`src/rtl/clk_reset_ctrl_if.sv`:
```
// clk_reset_ctrl_if: bundles the PLL/core-facing signals of the reset controller.
// master drives lock/request/kick and observes the resets; slave is the controller.
interface clk_reset_ctrl_if;
    logic       pll_locked;
    logic       sw_reset_req;
    logic       wdt_kick;
    logic       periph_reset_n;
    logic       start_reset_n;
    logic       core_reset_n;
    logic       sys_ready;
    logic       lock_lost;
    logic [1:0] rst_cause;

    modport master (
        output pll_locked, sw_reset_req, wdt_kick,
        input  periph_reset_n, start_reset_n, core_reset_n,
               sys_ready, lock_lost, rst_cause
    );

    modport slave (
        input  pll_locked, sw_reset_req, wdt_kick,
        output periph_reset_n, start_reset_n, core_reset_n,
               sys_ready, lock_lost, rst_cause
    );
endinterface

```
`src/rtl/clk_reset_ctrl.sv`:
```
// clk_reset_ctrl: qualifies PLL lock, then releases peripheral, start-sequence
// and core resets in a staggered order; re-enters reset on lock loss or on a
// software request and records the cause.
// Optional watchdog: define RSTCTRL_WDT_EN to enable it.
module clk_reset_ctrl #(
    parameter int LOCK_STABLE_CYCLES = 256,
    parameter int STAGE_GAP          = 16,
    parameter int SW_RST_CYCLES      = 32,
    parameter int WDT_TIMEOUT        = 65536
) (
    input  logic            clk,
    input  logic            reset_n,
    clk_reset_ctrl_if.slave bus
);

    localparam int MAX_AB  = (LOCK_STABLE_CYCLES > STAGE_GAP) ? LOCK_STABLE_CYCLES : STAGE_GAP;
    localparam int MAX_SEQ = (MAX_AB > SW_RST_CYCLES) ? MAX_AB : SW_RST_CYCLES;
`ifdef RSTCTRL_WDT_EN
    localparam int MAX_CNT = (MAX_SEQ > WDT_TIMEOUT) ? MAX_SEQ : WDT_TIMEOUT;
`else
    localparam int MAX_CNT = MAX_SEQ;
`endif
    localparam int CNT_W   = $clog2(MAX_CNT);

    localparam logic [CNT_W-1:0] LOCK_LAST = CNT_W'(LOCK_STABLE_CYCLES - 1);
    localparam logic [CNT_W-1:0] GAP_LAST  = CNT_W'(STAGE_GAP - 1);
    localparam logic [CNT_W-1:0] SWR_LAST  = CNT_W'(SW_RST_CYCLES - 1);
`ifdef RSTCTRL_WDT_EN
    localparam logic [CNT_W-1:0] WDT_LAST  = CNT_W'(WDT_TIMEOUT - 1);
`endif

    localparam logic [1:0] CAUSE_LOCK = 2'b01;
    localparam logic [1:0] CAUSE_SW   = 2'b10;
`ifdef RSTCTRL_WDT_EN
    localparam logic [1:0] CAUSE_WDT  = 2'b11;
`endif

    typedef enum logic [2:0] {
        WAIT_LOCK,
        STABLE,
        REL_PERIPH,
        REL_START,
        REL_CORE,
        RUN,
        SW_RST
    } state_t;

    logic             r_sync1;
    logic             r_locked_s;
    state_t           r_state;
    logic [CNT_W-1:0] r_cnt;
    logic             r_periph_n;
    logic             r_start_n;
    logic             r_core_n;
    logic             r_ready;
    logic             r_lock_lost;
    logic [1:0]       r_cause;

    state_t           w_state_nxt;
    logic [CNT_W-1:0] w_cnt_nxt;
    logic [CNT_W-1:0] w_cnt_inc;
    logic             w_lock_lost_nxt;
    logic [1:0]       w_cause_nxt;
    logic             w_wdt_expire;
    logic             w_periph_nxt;
    logic             w_start_nxt;
    logic             w_core_nxt;
    logic             w_ready_nxt;

    assign w_cnt_inc = r_cnt + CNT_W'(1);

    // The single counter doubles as the watchdog timer, since it is idle in RUN.
`ifdef RSTCTRL_WDT_EN
    assign w_wdt_expire = (r_state == RUN) && !bus.wdt_kick && (r_cnt == WDT_LAST);
`else
    assign w_wdt_expire = 1'b0;
`endif

    // Two-flop synchronizer for the PLL lock, which is asynchronous to clk.
    always_ff @(posedge clk or negedge reset_n) begin
        if (!reset_n) begin
            r_sync1    <= 1'b0;
            r_locked_s <= 1'b0;
        end else begin
            r_sync1    <= bus.pll_locked;
            r_locked_s <= r_sync1;
        end
    end

    // Next-state logic; lock loss outranks the watchdog, which outranks software.
    always_comb begin
        w_state_nxt     = r_state;
        w_cnt_nxt       = '0;
        w_lock_lost_nxt = r_lock_lost;
        w_cause_nxt     = r_cause;
        if (r_state != WAIT_LOCK && !r_locked_s) begin
            w_state_nxt = WAIT_LOCK;
            if (r_state != STABLE) begin
                w_lock_lost_nxt = 1'b1;
                w_cause_nxt     = CAUSE_LOCK;
            end
        end else begin
            case (r_state)
                WAIT_LOCK: begin
                    if (r_locked_s) begin
                        w_state_nxt = STABLE;
                    end
                end
                STABLE: begin
                    if (r_cnt == LOCK_LAST) w_state_nxt = REL_PERIPH;
                    else                    w_cnt_nxt   = w_cnt_inc;
                end
                REL_PERIPH: begin
                    if (r_cnt == GAP_LAST) w_state_nxt = REL_START;
                    else                   w_cnt_nxt   = w_cnt_inc;
                end
                REL_START: begin
                    if (r_cnt == GAP_LAST) w_state_nxt = REL_CORE;
                    else                   w_cnt_nxt   = w_cnt_inc;
                end
                REL_CORE: begin
                    if (r_cnt == GAP_LAST) w_state_nxt = RUN;
                    else                   w_cnt_nxt   = w_cnt_inc;
                end
                RUN: begin
                    if (w_wdt_expire) begin
                        w_state_nxt = SW_RST;
`ifdef RSTCTRL_WDT_EN
                        w_cause_nxt = CAUSE_WDT;
`endif
                    end else if (bus.sw_reset_req) begin
                        w_state_nxt = SW_RST;
                        w_cause_nxt = CAUSE_SW;
                    end else begin
`ifdef RSTCTRL_WDT_EN
                        if (!bus.wdt_kick) begin
                            w_cnt_nxt = w_cnt_inc;
                        end
`endif
                    end
                end
                SW_RST: begin
                    if (r_cnt == SWR_LAST) w_state_nxt = REL_PERIPH;
                    else                   w_cnt_nxt   = w_cnt_inc;
                end
                default: begin
                    w_state_nxt = WAIT_LOCK;
                end
            endcase
        end
    end

    // Reset outputs are decoded from the next state so each release lands on the entering edge.
    always_comb begin
        w_periph_nxt = 1'b0;
        w_start_nxt  = 1'b0;
        w_core_nxt   = 1'b0;
        w_ready_nxt  = 1'b0;
        case (w_state_nxt)
            REL_PERIPH: begin
                w_periph_nxt = 1'b1;
            end
            REL_START: begin
                w_periph_nxt = 1'b1;
                w_start_nxt  = 1'b1;
            end
            REL_CORE: begin
                w_periph_nxt = 1'b1;
                w_start_nxt  = 1'b1;
                w_core_nxt   = 1'b1;
            end
            RUN: begin
                w_periph_nxt = 1'b1;
                w_start_nxt  = 1'b1;
                w_core_nxt   = 1'b1;
                w_ready_nxt  = 1'b1;
            end
            default: begin
                w_periph_nxt = 1'b0;
            end
        endcase
    end

    // State, counter and all registered outputs.
    always_ff @(posedge clk or negedge reset_n) begin
        if (!reset_n) begin
            r_state     <= WAIT_LOCK;
            r_cnt       <= '0;
            r_periph_n  <= 1'b0;
            r_start_n   <= 1'b0;
            r_core_n    <= 1'b0;
            r_ready     <= 1'b0;
            r_lock_lost <= 1'b0;
            r_cause     <= 2'b00;
        end else begin
            r_state     <= w_state_nxt;
            r_cnt       <= w_cnt_nxt;
            r_periph_n  <= w_periph_nxt;
            r_start_n   <= w_start_nxt;
            r_core_n    <= w_core_nxt;
            r_ready     <= w_ready_nxt;
            r_lock_lost <= w_lock_lost_nxt;
            r_cause     <= w_cause_nxt;
        end
    end

    assign bus.periph_reset_n = r_periph_n;
    assign bus.start_reset_n  = r_start_n;
    assign bus.core_reset_n   = r_core_n;
    assign bus.sys_ready      = r_ready;
    assign bus.lock_lost      = r_lock_lost;
    assign bus.rst_cause      = r_cause;

endmodule

```
`src/flat_wrapper.sv`:
```
// flat-port wrapper written by rule: the top's interface ports become plain ports
module clk_reset_ctrl_flat 
#(
    parameter int LOCK_STABLE_CYCLES = 256,
    parameter int STAGE_GAP          = 16,
    parameter int SW_RST_CYCLES      = 32,
    parameter int WDT_TIMEOUT        = 65536
)
  (clk, reset_n, bus_pll_locked, bus_sw_reset_req, bus_wdt_kick, bus_periph_reset_n, bus_start_reset_n, bus_core_reset_n, bus_sys_ready, bus_lock_lost, bus_rst_cause);
  clk_reset_ctrl_if bus_i ();
  input  logic clk;
  input  logic reset_n;
  input wire logic [$bits(bus_i.pll_locked)-1:0] bus_pll_locked;
  input wire logic [$bits(bus_i.sw_reset_req)-1:0] bus_sw_reset_req;
  input wire logic [$bits(bus_i.wdt_kick)-1:0] bus_wdt_kick;
  output wire logic [$bits(bus_i.periph_reset_n)-1:0] bus_periph_reset_n;
  output wire logic [$bits(bus_i.start_reset_n)-1:0] bus_start_reset_n;
  output wire logic [$bits(bus_i.core_reset_n)-1:0] bus_core_reset_n;
  output wire logic [$bits(bus_i.sys_ready)-1:0] bus_sys_ready;
  output wire logic [$bits(bus_i.lock_lost)-1:0] bus_lock_lost;
  output wire logic [$bits(bus_i.rst_cause)-1:0] bus_rst_cause;
  assign bus_i.pll_locked = bus_pll_locked;
  assign bus_i.sw_reset_req = bus_sw_reset_req;
  assign bus_i.wdt_kick = bus_wdt_kick;
  assign bus_periph_reset_n = bus_i.periph_reset_n;
  assign bus_start_reset_n = bus_i.start_reset_n;
  assign bus_core_reset_n = bus_i.core_reset_n;
  assign bus_sys_ready = bus_i.sys_ready;
  assign bus_lock_lost = bus_i.lock_lost;
  assign bus_rst_cause = bus_i.rst_cause;
  clk_reset_ctrl #(.LOCK_STABLE_CYCLES(LOCK_STABLE_CYCLES), .STAGE_GAP(STAGE_GAP), .SW_RST_CYCLES(SW_RST_CYCLES), .WDT_TIMEOUT(WDT_TIMEOUT)) u_core (.clk(clk), .reset_n(reset_n), .bus(bus_i));
endmodule
```
`config.mk`:
```
export PLATFORM = ihp-sg13g2
export DESIGN_NAME = clk_reset_ctrl_flat
export DESIGN_NICKNAME = d
export VERILOG_FILES = /design/src/rtl/clk_reset_ctrl_if.sv /design/src/rtl/clk_reset_ctrl.sv /design/src/flat_wrapper.sv
export SDC_FILE = /design/constraint.sdc
export NUM_CORES = 1
export LEC_CHECK = 0
export ABC_CLOCK_PERIOD_IN_PS = 1200
export BUFFER_PORTS_ARGS = -buffer_cell sg13g2_buf_4
export CAP_MARGIN = 20
export CELL_PAD_IN_SITES_DETAIL_PLACEMENT = 1
export CELL_PAD_IN_SITES_GLOBAL_PLACEMENT = 1
export CORE_MARGIN = 35
export CORE_UTILIZATION = 41
export CTS_CLUSTER_DIAMETER = 150
export DETAILED_ROUTE_END_ITERATION = 10
export PLACE_DENSITY_LB_ADDON = 0.1
export SYNTH_ARGS = -nofsm -noshare
export SYNTH_HDL_FRONTEND = slang
export SYNTH_SLANG_ARGS = --single-unit
```
`constraint.sdc`:
```
create_clock -name clk -period 1.2 [get_ports clk]
set_input_delay 0.3 -clock clk [delete_from_list [all_inputs] [get_ports clk]]
set_output_delay 0.3 -clock clk [all_outputs]
set_load 0.01 [all_outputs]
```
Word level (Yosys, flattened, before mapping)
Index checks and enable logic that the tools add are counted.

Bits in registers: 20. Word-level logic and storage cells: 60. Input port bits: 5. Output and inout bits: 7.

Multiplexer cells: 22. Add/subtract/negate cells: 1. Equality and inequality tests: 15. Reduce and logical (&&, ||, !) cells: 12.

Operators by type and width (number): 2-to-1 mux 8 bit (4); 2-to-1 mux 3 bit (8); one-hot mux 8 bit (3 select lines) (1); one-hot mux 3 bit (7 select lines) (1); == test 3 bit (second input constant) (5); == test 3 x 2 -> 1 bit (second input constant) (4); adder 8 x 1 -> 8 bit (second input constant) (1); == test 8 x 4 -> 1 bit (second input constant) (1); == test 8 x 5 -> 1 bit (second input constant) (1); == test 8 bit (second input constant) (1); 2-to-1 mux 2 bit (4); OR reduction 3 bit (2); 2-to-1 mux 1 bit (4); nonzero test 2 bit (2); OR reduction 4 bit (1); == test 3 x 1 -> 1 bit (second input constant) (1); zero test 3 bit (1); inequality test 3 x 1 -> 1 bit (second input constant) (1); AND reduction 3 bit (1); nonzero test 3 bit (1); inequality test 2 bit (second input constant) (1); AND reduction 2 bit (1); OR reduction 2 bit (1); logical AND 1 bit (1); zero test 1 bit (1).

Longest topological paths before layout
Gate-level depths: netlist of the first run.

Depth after elaboration: 7. Mapped depth: 6. Mapped depth without buffers: 5.

Worst setup path before layout of the first run
OpenSTA, ideal clock, no wires.

Path type: register to register. Start: register u_core.r_cnt[0]. End: register u_core.r_start_n, in the netlist u_core.bus.start_reset_n. Arrival time: 1013 ps. Clock period less this slack: 1148 ps. Library setup time: 135 ps. Path buffers: 1. Required time: 1065 ps. Cell stages (with the launch flop): 7. Setup slack: 52 ps. Cells stage by stage: dfrbpq_1 -> and4_1 -> buf_8 -> nand2_2 -> a221oi_1 -> and4_1 -> a221oi_1.

Longest elaborated chain between the ends: 7. Elaborated cells on any way between the ends: 15. Those cells by class: eq/ne: 6; mux: 8; reduce/logical: 1.

Ends and longest elaborated chain: start, declared (line clk_reset_ctrl.sv:51) `logic [CNT_W-1:0] r_cnt;`; start signal, assigned (line clk_reset_ctrl.sv:197) `r_cnt <= w_cnt_nxt;`; == test 8 x 5 -> 1 bit, or another cell as far along (line clk_reset_ctrl.sv:143) `if (r_cnt == SWR_LAST) w_state_nxt = REL_PERIPH;`; 2-to-1 mux 3 bit, on equally long branches; one-hot mux 3 bit (7 select lines) * (line clk_reset_ctrl.sv:103) `case (r_state)`; 2-to-1 mux 3 bit * (line clk_reset_ctrl.sv:96) `if (r_state != WAIT_LOCK && !r_locked_s) begin`; == test 3 x 2 -> 1 bit or == test 3 bit (tied branches) (line clk_reset_ctrl.sv:159) `case (w_state_nxt)`; OR reduction 3 bit (no line) *; 2-to-1 mux 1 bit * (line clk_reset_ctrl.sv:159); via u_core.w_start_nxt (line clk_reset_ctrl.sv:66) `logic w_start_nxt;`; end signal, assigned (line clk_reset_ctrl.sv:199) `r_start_n <= w_start_nxt;`; end, declared (line clk_reset_ctrl.sv:53) `logic r_start_n;`.

The timed path passes the listed nets; every way through them passes the cells marked *. A chain may end at the register's enable or synchronous reset.

Worst setup path after layout of the first run
Start: register u_core.r_cnt[3]. End: register u_core.r_start_n, in the netlist u_core.bus.start_reset_n.

Same word-level chain as after synthesis.

==> out/qor.yml, run 1 <==
run_status:
  status: "finished, final reports clean"
routing:
  wirelength_um: 3370
  wl_per_cell_um: 24.1
  vias: 831
  drc: 0
  drtPass1Iterations: 4
  ant_nets: 0
  dr_wl_metal3_um: 1490
  via_per_inst: 5.94
  wl_metal4_um: 34
  drt_iter0_drc: 26
  wl_metal2_um: 1850
synth:
  synth_ff_type: "dfrbpq_1"
  syn_nets: 108
  seq_area_frac_synth: 0.544
  ys_types: 26
  ys_warn_count: 1
  synth.largest_area_cell: "dfrbpq_1"
  synthesis.area_um2: 1800
  synth.avg_cell_area_um2: 17.5
  ys_seq_elements: 20
  synth.top_cell.area_share: 0.544
  syn_inst: 103
  yosys-top-cells-area: "dfrbpq_1 (54%), nor2_1 (5.6%), xor2_1 (4.8%), nand3_1 (3.5%), o21ai_1 (2.5%)"
critical_path:
  path_cells: "and4_2 > nand2_2 > buf_1 > a221oi_1 > buf_2 > inv_2 > a221oi_1"
  crit_arrival_ns: 1.23
  cp_slowest_stage_delay_ns: 0.21
  slowest_stage: "and4_2"
  cp_top_family: "compound AO/OA/AOI/OAI gates"
  crit_path_end_kind: "flip-flop"
  cp_num_buf_inv: 3
  worst-path-max-fanout: 4
  worstPathRequired_ns: 1.25
  path_common_cell: "a221oi_1"
  critPathLaunchType: "flip-flop"
  crit_type: "reg -> reg"
sta:
  relSlewSlack: 0.888
  fmax_ghz: 0.845
  tightest_slew_ns: 0.280
  setup_viol: 0
  finalCritPeriodShare: 0.986
  fin_skew_ns: 0.00865
  final-max-slew-violation-count: 0
  min_period_ns: 1.18
  rsz0062_at_grt: "yes"
  setup_slack_ns: 0.0172
  drv_fanout: 0
  finalHoldViolCount: 0
floorplan:
  coreArea_um2: 3980
  fp.dieH_um: 136
  start_util: 0.453
  io_pins: 12
  chipWidth_um: 136
  dieArea_um2: 18600
  well_tap_count: 0
  rows: 16
finish:
  finalNonFillerCells: 140
  multi_input_area_um2: 744
  final_common_cell: "buf_1"
  final_area_um2: 2160
  syn2layout_area_growth_pct: 19.8
  final_cell_mix: "buf_1 (22), dfrbpq_1 (17), nor2_1 (14)"
  nets: 147
  nFillCells: 260
  antennaDiodeCount: 0
  seq_area_um2: 985
  drive_above_1_share: 0.200
worst_hold_path:
  hold_path_class: "reg -> reg"
cts:
  clk_pin_slew_ns: 0.06
  htree_levels: 2
  cts.sinks: 20
  tritoncts: "built"
  clk_latency_ns: 0.19
  numCtsBuffers: 5
  root_buffer: "buf_2"
  clockBufferDepth: 2
job:
  maxCapViolCount: 0
global_routing:
  grt_first_pass_wirelength_um: 5280
  grt_max_degree: 9
  overflow: 0
  grt_pass1_vias: 867
  track_usage: 0.0258
  antenna_found_initial: 0
power_and_ir_drop:
  p_per_area_nw_per_um2: 638
  leakage_nw: 114
  peakVddDrop_mv: 4.56
  power_mw: 1.38
place:
  dp_slack_ns: 0.0389
  place_area_um2: 2040
  io_buffer_count: 10
  placed_cells: 129
  gp_congestion: 0.477
  hpwl_um: 2590
[what timing repair did]
action / CTS / global route
setup endpoints to repair: 1 / 4
resized for setup: 0 / 8
setup buffers: 0 / 6
hold buffers: 0 / 0
pin swaps: 2 / 6
[report_power, final]
part	switching (mW)	total, mW	internal (mW)
clock	0.132	0.215	0.0829
sequential	0.0178	0.950	0.932
combinational	0.112	0.211	0.0989
[final timing paths]
path,from,end,slack (ns),depth (start not counted)
min,u_core.r_sync1$_DFF_PN0_,u_core.r_locked_s$_DFF_PN0_,0.19,0
min reg2reg,u_core.r_sync1$_DFF_PN0_,u_core.r_locked_s$_DFF_PN0_,0.19,0
min in group asynchronous,reset_n,u_core.bus.core_reset_n$_DFF_PN0_,0.31,1
max in group asynchronous,reset_n,u_core.r_state[2]$_DFF_PN0_,0.60,2
max,u_core.r_cnt[3]$_DFF_PN0_,u_core.bus.start_reset_n$_DFF_PN0_,0.02,7
max reg2reg,u_core.r_cnt[3]$_DFF_PN0_,u_core.bus.start_reset_n$_DFF_PN0_,0.02,7
[per-stage QoR]
| stage | utilization | setup TNS, ns | hold WS [ns] |
|---|---|---|---|
| floorplan | - | 0 | 0.184 |
| global placement | 0.513 | 0 | 0.186 |
| detailed placement | 0.513 | 0 | 0.185 |
| CTS | 0.525 | 0 | 0.191 |
| global route | 0.542 | -0.125 | 0.174 |
| finish | 0.542 | 0 | 0.193 |
[area by class of cell]
type | instances | share of cell area
Clock buffer | 5 | 0.0210
Inverter | 7 | 0.0185
Multi-Input combinational cell | 72 | 0.345
Sequential cell | 20 | 0.457
Timing Repair Buffer | 36 | 0.158
[cell families after synthesis]
family | after synthesis | share of synthesized area
buffers and inverters | 11 | 0.0514
xor gates and xnor gates | 8 | 0.0645
AOI/OAI and AO/OA | 16 | 0.0957
and+or+nand+nor | 48 | 0.244
DFF | 20 | 0.544
[synthesized netlist by cell type (3+ instances only)]
cell type	count
dfrbpq_1	20
nor2_1	14
nand3_1	7
inv_1	6
xor2_1	6
o21ai_1	5
a21oi_1	4
nand2_1	4
nand2b_1	4
nor2b_1	4
a221oi_1	3
and2_1	3
and4_1	3
nor3_1	3
[flip-flops by register name, summed over array words and instances, names as in the netlist]
| register | count |
|---|---|
| u_core.r_cnt | 8 |
| u_core.r_sync1 | 1 |
| u_core.bus.rst_cause | 2 |
| u_core.r_state | 3 |
| u_core.bus.core_reset_n | 1 |
| u_core.bus.start_reset_n | 1 |
| u_core.r_locked_s | 1 |
| u_core.bus.lock_lost | 1 |
| u_core.bus.periph_reset_n | 1 |
| u_core.bus.sys_ready | 1 |
[layer usage]
layer / GRT usage / part of all wire
Metal2: 0.0606 / 0.55
Metal3: 0.0442 / 0.44
Metal4: 0 / 0.010
Metal5: 0 / 0
(Power assumes the default switching activity.)
==> inputs of run 2 (changes only) <==
--- a/config.mk
+++ b/config.mk
@@ -5,13 +5,13 @@
 export SDC_FILE = /design/constraint.sdc
 export NUM_CORES = 1
 export LEC_CHECK = 0
-export ABC_CLOCK_PERIOD_IN_PS = 1200
+export ABC_CLOCK_PERIOD_IN_PS = 1240
 export BUFFER_PORTS_ARGS = -buffer_cell sg13g2_buf_4
 export CAP_MARGIN = 20
 export CELL_PAD_IN_SITES_DETAIL_PLACEMENT = 1
 export CELL_PAD_IN_SITES_GLOBAL_PLACEMENT = 1
 export CORE_MARGIN = 35
-export CORE_UTILIZATION = 41
+export CORE_UTILIZATION = 36
 export CTS_CLUSTER_DIAMETER = 150
 export DETAILED_ROUTE_END_ITERATION = 10
 export PLACE_DENSITY_LB_ADDON = 0.1
==> constraint.sdc (replaced) <==
create_clock -name clk -period 1.24 [get_ports clk]
set_input_delay 0.31 -clock clk [delete_from_list [all_inputs] [get_ports clk]]
set_output_delay 0.31 -clock clk [all_outputs]
set_load 0.01 [all_outputs]
==> out/qor.yml, run 2 (same netlist as run 1, synthesis figures left out) <==
cts:
  tritoncts: "built"
  htree_levels: 2  # unchanged
  clk_pin_slew_ns: 0.04  # -0.02 ns
  clk_latency_ns: 0.19  # about the same
  cts.sinks: 20  # unchanged
  numCtsBuffers: 5  # unchanged
  cts_hold_buf: 0  # unchanged
  clockBufferDepth: 2  # unchanged
  root_buffer: "buf_4"
finish:
  top_register: "u_core.r_cnt"
  fin_util: 0.460  # -0.0818
  seq_area_um2: 980  # -0.55%
  nets: 136  # -7.5%
  largest_reg_flops: 8  # unchanged
  syn2layout_area_growth_pct: 15.9
  final_common_cell: "dfrbpq_1"
  multi_input_area_um2: 737  # -0.98%
  drive_above_1_share: 0.171  # -0.0295
  antennaDiodeCount: 0  # unchanged
  final_cell_mix: "dfrbpq_1 (20), buf_4 (15), nor2_1 (14)"
  nFillCells: 311  # +20%
global_routing:
  grt_pass1_vias: 850  # -2.0%
  grt_first_pass_wirelength_um: 5350  # +1.4%
  antenna_found_initial: 0  # unchanged
  grt_max_degree: 9  # unchanged
  track_usage: 0.0240  # -0.00177
  overflow: 0  # unchanged
critical_path:
  rr_worst_depth: 7  # unchanged
  crit_type: "reg -> reg"
  timing.reg2reg.setup_slack_ns: 0.1  # +0.08 ns
  worst-path-max-fanout: 4  # unchanged
  slowest_stage: "dfrbpq_1"
  crit_path_end_kind: "flip-flop"
  path_cells: "buf_1 > and2_1 > and4_1 > a221oi_1 > buf_2 > and4_1 > a221oi_1"
  worstPathRequired_ns: 1.29  # +0.04 ns
  critPathLaunchType: "flip-flop"
  r2r-end: "u_core.bus.start_reset_n$_DFF_PN0_"
  cp_top_family: "simple AND/OR/NAND/NOR gates"
  cp_slowest_stage_delay_ns: 0.22  # about the same
  r2r_start: "u_core.r_cnt[5]$_DFF_PN0_"
  crit_arrival_ns: 1.19  # -0.04 ns
  cp_num_buf_inv: 2  # -1
worst_hold_path:
  holdPathStages: 0  # unchanged
  hold_path_class: "reg -> reg"
  min_to: "u_core.r_locked_s$_DFF_PN0_"
  worstHoldStart: "u_core.r_sync1$_DFF_PN0_"
routing:
  wl_per_cell_um: 25.6  # +6.2%
  via_per_inst: 6.07  # +2.3%
  wirelength_um: 3300  # -2.2%
  drc: 0  # unchanged
  drt_iter0_drc: 13  # -50%
  ant_nets: 0  # unchanged
  vias: 783  # -5.8%
  drtPass1Iterations: 4  # unchanged
sta:
  tightest_slew_ns: 0.300  # +0.0205 ns
  min_period_ns: 1.14  # -0.0409 ns
  fin_skew_ns: 0.00692  # -0.00173 ns
  relSlewSlack: 0.880  # -0.00819
  fmax_ghz: 0.876  # +3.6%
  finalCritPeriodShare: 0.921  # -0.0648
  setup_viol: 0  # unchanged
  rsz0062_at_grt: "no"
  drv_fanout: 0  # unchanged
  tns_ns: 0  # unchanged
  final-max-slew-violation-count: 0  # unchanged
  finalHoldViolCount: 0  # unchanged
power_and_ir_drop:
  leakage_nw: 152  # +33%
  peakVddDrop_mv: 5.75  # +26%
  p_per_area_nw_per_um2: 673  # +5.4%
place:
  gp_congestion: 0.468  # -1.8%
  hpwl_um: 2580  # -0.69%
  io_buffer_count: 10  # unchanged
floorplan:
  chipWidth_um: 141  # +3.3%
  dieArea_um2: 19800  # +6.6%
  well_tap_count: 0  # unchanged
  io_pins: 12  # unchanged
  fp.dieH_um: 141  # +3.3%
  coreArea_um2: 4530  # +14%
  rows: 17  # +1
  start_util: 0.397  # -0.0556
job:
  maxCapViolCount: 0  # unchanged
run_status:
  status: "finished, final reports clean"
[run 2: cell types whose count changed in the layout (fill, tap and decap cells not counted), sizes merged]
cell / previous run / this run
buf: 41 / 30
[run 2: cell type report]
class,count,area share
Sequential cell,20,0.470
Inverter,7,0.0191
Clock buffer,5,0.0348
Timing Repair Buffer,25,0.123
Multi-Input combinational cell,72,0.353
[run 2: metal layers]
layer   vias up  track usage  routed length [µm]
Metal1      424            -                   -
Metal2      355       0.0574                1710
Metal3        4       0.0404                1580
Metal4        0            0                  18
Metal5        -            0                   0
[run 2: how the worst max path moves through the flow]
stage | from | endpoint | slack, ns | cells past startpoint
finish | u_core.r_cnt[5]$_DFF_PN0_ | u_core.bus.start_reset_n$_DFF_PN0_ | 0.1 | 7
global route | u_core.r_cnt[5]$_DFF_PN0_ | u_core.bus.start_reset_n$_DFF_PN0_ | 0.01 | 7
CTS | u_core.r_cnt[2]$_DFF_PN0_ | u_core.bus.sys_ready$_DFF_PN0_ | 0.07 | 6
detailed placement | u_core.r_cnt[5]$_DFF_PN0_ | u_core.bus.start_reset_n$_DFF_PN0_ | 0.09 | 5
global placement | u_core.r_cnt[5]$_DFF_PN0_ | u_core.bus.start_reset_n$_DFF_PN0_ | 0.08 | 5
floorplan | u_core.r_cnt[0]$_DFF_PN0_ | u_core.bus.start_reset_n$_DFF_PN0_ | 0.09 | 6
[run 2: repair_timing]
action | in CTS | in global routing
resized for setup | 0 | 2
setup buffers | 0 | 1
endpoints found under the setup margin | 0 | 2
[run 2: per-stage QoR]
stage / setup WS, ns / power (mW) / hold slack (ns) / area (µm²) / std cells
after floorplan: 0.0919 / 1.06 / 0.184 / 1800 / 103
after global placement: 0.0765 / 1.11 / 0.186 / 2000 / 123
after detailed placement: 0.0858 / 1.11 / 0.191 / 2000 / 123
after CTS: 0.0699 / 1.41 / 0.202 / 2070 / 128
after global routing: 0.0120 / 1.46 / 0.190 / 2090 / 129
final: 0.0981 / 1.40 / 0.200 / 2090 / 129
[run 2: power breakdown]
part / switching [mW] / internal [mW] / total [mW]
combinational: 0.103 / 0.0871 / 0.190
sequential: 0.0186 / 0.906 / 0.924
clock: 0.141 / 0.148 / 0.289
total: 0.262 / 1.14 / 1.40
[run 2: worst register-to-register path: cells and delay by family, from the launching register on]
family,cells,stage delay [ns]
compound gates,2,0.17
buf+inv,2,0.23
flops,1,0.22
simple gates,3,0.38
==> inputs of run 3 (changes only) <==
--- a/config.mk
+++ b/config.mk
@@ -5,13 +5,15 @@
 export SDC_FILE = /design/constraint.sdc
 export NUM_CORES = 1
 export LEC_CHECK = 0
+export ABC_AREA = 1
 export ABC_CLOCK_PERIOD_IN_PS = 1240
 export BUFFER_PORTS_ARGS = -buffer_cell sg13g2_buf_4
 export CAP_MARGIN = 20
 export CELL_PAD_IN_SITES_DETAIL_PLACEMENT = 1
 export CELL_PAD_IN_SITES_GLOBAL_PLACEMENT = 1
+export CORE_ASPECT_RATIO = 0.75
 export CORE_MARGIN = 35
-export CORE_UTILIZATION = 36
+export CORE_UTILIZATION = 30
 export CTS_CLUSTER_DIAMETER = 150
 export DETAILED_ROUTE_END_ITERATION = 10
 export PLACE_DENSITY_LB_ADDON = 0.1
==> out/qor.yml, run 3 <==
synth:
  syn_inst: 104  # +0.97%
  synth.avg_cell_area_um2: 16.0  # -8.3%
  synthesis.area_um2: 1670  # -7.5%
  ys_types: 18  # -31%
  seq_area_frac_synth: 0.588  # +0.0439
  syn_nets: 109  # +0.93%
  synthTopCellsByCount: "dfrbpq_1 (20), inv_1 (16), nor2_1 (15)"
  yosys-top-cells-area: "dfrbpq_1 (59%), nor2_1 (6.5%), nand2_1 (6.1%), nor3_1 (5.4%), inv_1 (5.2%)"
  synth.top_cell.area_share: 0.588  # +0.0439
  synth_ff_type: "dfrbpq_1"
  post-synth-top-count-cell: "dfrbpq_1"
  ys_warn_count: 1  # unchanged
  synth.largest_area_cell: "dfrbpq_1"
  ys_seq_elements: 20  # unchanged
sta:
  relSlewSlack: 0.903  # +0.0223
  fin_hold_ws_ns: 0.196  # -0.00430 ns
  setup_viol: 0  # unchanged
  fmax_ghz: 0.854  # -2.5%
  rsz0062_at_grt: "yes"
  tightest_slew_ns: 0.244  # -0.0560 ns
  finalCritPeriodShare: 0.944  # +0.0234
  drv_fanout: 0  # unchanged
  final-max-slew-violation-count: 0  # unchanged
  fin_skew_ns: 0.00228  # -0.00465 ns
  finalHoldViolCount: 0  # unchanged
  min_period_ns: 1.17  # +0.0290 ns
cts:
  cts.sinks: 20  # unchanged
  root_buffer: "buf_4"
  numCtsBuffers: 5  # unchanged
  clk_latency_ns: 0.19  # about the same
  clockBufferDepth: 2  # unchanged
  cts_hold_buf: 0  # unchanged
  tritoncts: "built"
  htree_levels: 2  # unchanged
  clk_pin_slew_ns: 0.04  # about the same
floorplan:
  chipWidth_um: 156  # +11%
  fp.dieH_um: 135  # -4.4%
  well_tap_count: 0  # unchanged
  coreArea_um2: 5200  # +15%
  start_util: 0.321  # -0.0764
  dieArea_um2: 21000  # +6.0%
  rows: 16  # -1
  io_pins: 12  # unchanged
global_routing:
  grt_first_pass_wirelength_um: 4910  # -8.2%
  antenna_found_initial: 0  # unchanged
  overflow: 0  # unchanged
  grt_pass1_vias: 844  # -0.71%
  grt_max_degree: 9  # unchanged
  track_usage: 0.0214  # -0.00257
critical_path:
  r2r-end: "u_core.bus.periph_reset_n$_DFF_PN0_"
  timing.reg2reg.setup_slack_ns: 0.07  # -0.03 ns
  crit_path_end_kind: "flip-flop"
  critPathLaunchType: "flip-flop"
  rr_worst_depth: 9  # +2
  worstPathRequired_ns: 1.30  # about the same
  r2r_start: "u_core.r_cnt[0]$_DFF_PN0_"
  crit_arrival_ns: 1.24  # +0.05 ns
  crit_type: "reg -> reg"
  worst-path-max-fanout: 6  # +2
worst_hold_path:
  worstHoldStart: "u_core.r_sync1$_DFF_PN0_"
  min_to: "u_core.r_locked_s$_DFF_PN0_"
  holdPathStages: 0  # unchanged
  hold_path_class: "reg -> reg"
routing:
  wl_metal2_um: 1520  # -11%
  drt_iter0_drc: 26  # +13
  ant_nets: 0  # unchanged
  wl_metal4_um: 28  # +56%
  via_per_inst: 5.69  # -6.3%
  drc: 0  # unchanged
  wirelength_um: 3220  # -2.4%
  wl_per_cell_um: 24.0  # -6.0%
  vias: 762  # -2.7%
  dr_wl_metal3_um: 1670  # +6.1%
  drtPass1Iterations: 4  # unchanged
job:
  maxCapViolCount: 0  # unchanged
power_and_ir_drop:
  peakVddDrop_mv: 4.00  # -30%
  power_mw: 1.46  # +4.3%
  p_per_area_nw_per_um2: 724  # +7.7%
  leakage_nw: 196  # +29%
place:
  hpwl_um: 2470  # -4.1%
  io_buffer_count: 10  # unchanged
  gp_congestion: 0.484  # +3.4%
finish:
  largest_reg_flops: 8  # unchanged
  antennaDiodeCount: 0  # unchanged
  nets: 141  # +3.7%
  final_cell_mix: "dfrbpq_1 (19), inv_1 (16), buf_4 (15)"
  drive_above_1_share: 0.216  # +0.0459
  syn2layout_area_growth_pct: 21.4
  top_register: "u_core.r_cnt"
  final_common_cell: "dfrbpq_1"
run_status:
  status: "finished, final reports clean"
run 3: worst max-delay path by stage:
stage | endpoint | start | slack [ns]
floorplan | u_core.bus.periph_reset_n$_DFF_PN0_ | u_core.r_cnt[0]$_DFF_PN0_ | 0.19
global placement | u_core.bus.sys_ready$_DFF_PN0_ | u_core.r_cnt[0]$_DFF_PN0_ | 0.04
detailed placement | u_core.bus.sys_ready$_DFF_PN0_ | u_core.r_cnt[0]$_DFF_PN0_ | 0.04
CTS | u_core.bus.sys_ready$_DFF_PN0_ | u_core.r_cnt[0]$_DFF_PN0_ | 0.006
global route | u_core.bus.periph_reset_n$_DFF_PN0_ | u_core.r_cnt[0]$_DFF_PN0_ | -0.04
finish | u_core.bus.periph_reset_n$_DFF_PN0_ | u_core.r_cnt[0]$_DFF_PN0_ | 0.07
run 3: per-stage QoR:
stage                     cell area [µm²]  instances  setup TNS [ns]   util  setup slack (ns)
after floorplan                      1670        104               0      -             0.195
after global placement               1870        122               0  0.360            0.0394
after detailed placement             1870        122               0  0.360            0.0431
after CTS                            1940        127               0  0.374           0.00607
after global routing                 2020        134         -0.0935  0.389           -0.0357
final                                2020        134               0  0.389            0.0691
run 3: cell families after synthesis:
kind of cell | after synthesis | synth area share
AOI/OAI and AO/OA | 15 | 0.0948
buffers and inverters | 16 | 0.0523
DFF | 20 | 0.588
and+or+nand+nor | 53 | 0.265
run 3: what timing repair did:
item	in CTS	in global routing
pin swaps	1	7
endpoints found under the setup margin	1	10
setup buffers	0	7
resized for setup	0	7
run 3: critical path, cell delays in order, from the launching register on:
cell and delay [ns]:
dfrbpq_2 0.20, nand2_2 0.06, nor2b_2 0.09, nand3_1 0.09, buf_2 0.13, nor3_2 0.11
nand3_1 0.15, a21oi_2 0.12, nand2_1 0.06, nand2_1 0.03
run 3: final cells by class:
| type | count | area (µm²) |
|---|---|---|
| clock buffers | 5 | 72.6 |
| fillers | 375 | 3180 |
| inverters | 16 | 87.1 |
| multi-input cells | 68 | 622 |
| flip-flops and latches | 20 | 982 |
| repair buffers | 25 | 258 |
run 3: where the power goes:
part,internal (mW),switching (mW)
sequential,0.930,0.0251
clock,0.148,0.144
combinational,0.0862,0.130
total,1.16,0.299
run 3: per-layer routing:
metal,vias up,part of all wire,global-route usage
Metal1,415,-,-
Metal2,343,0.47,0.0418
Metal3,4,0.52,0.0436
Metal4,0,0.0087,0
Metal5,-,0,0
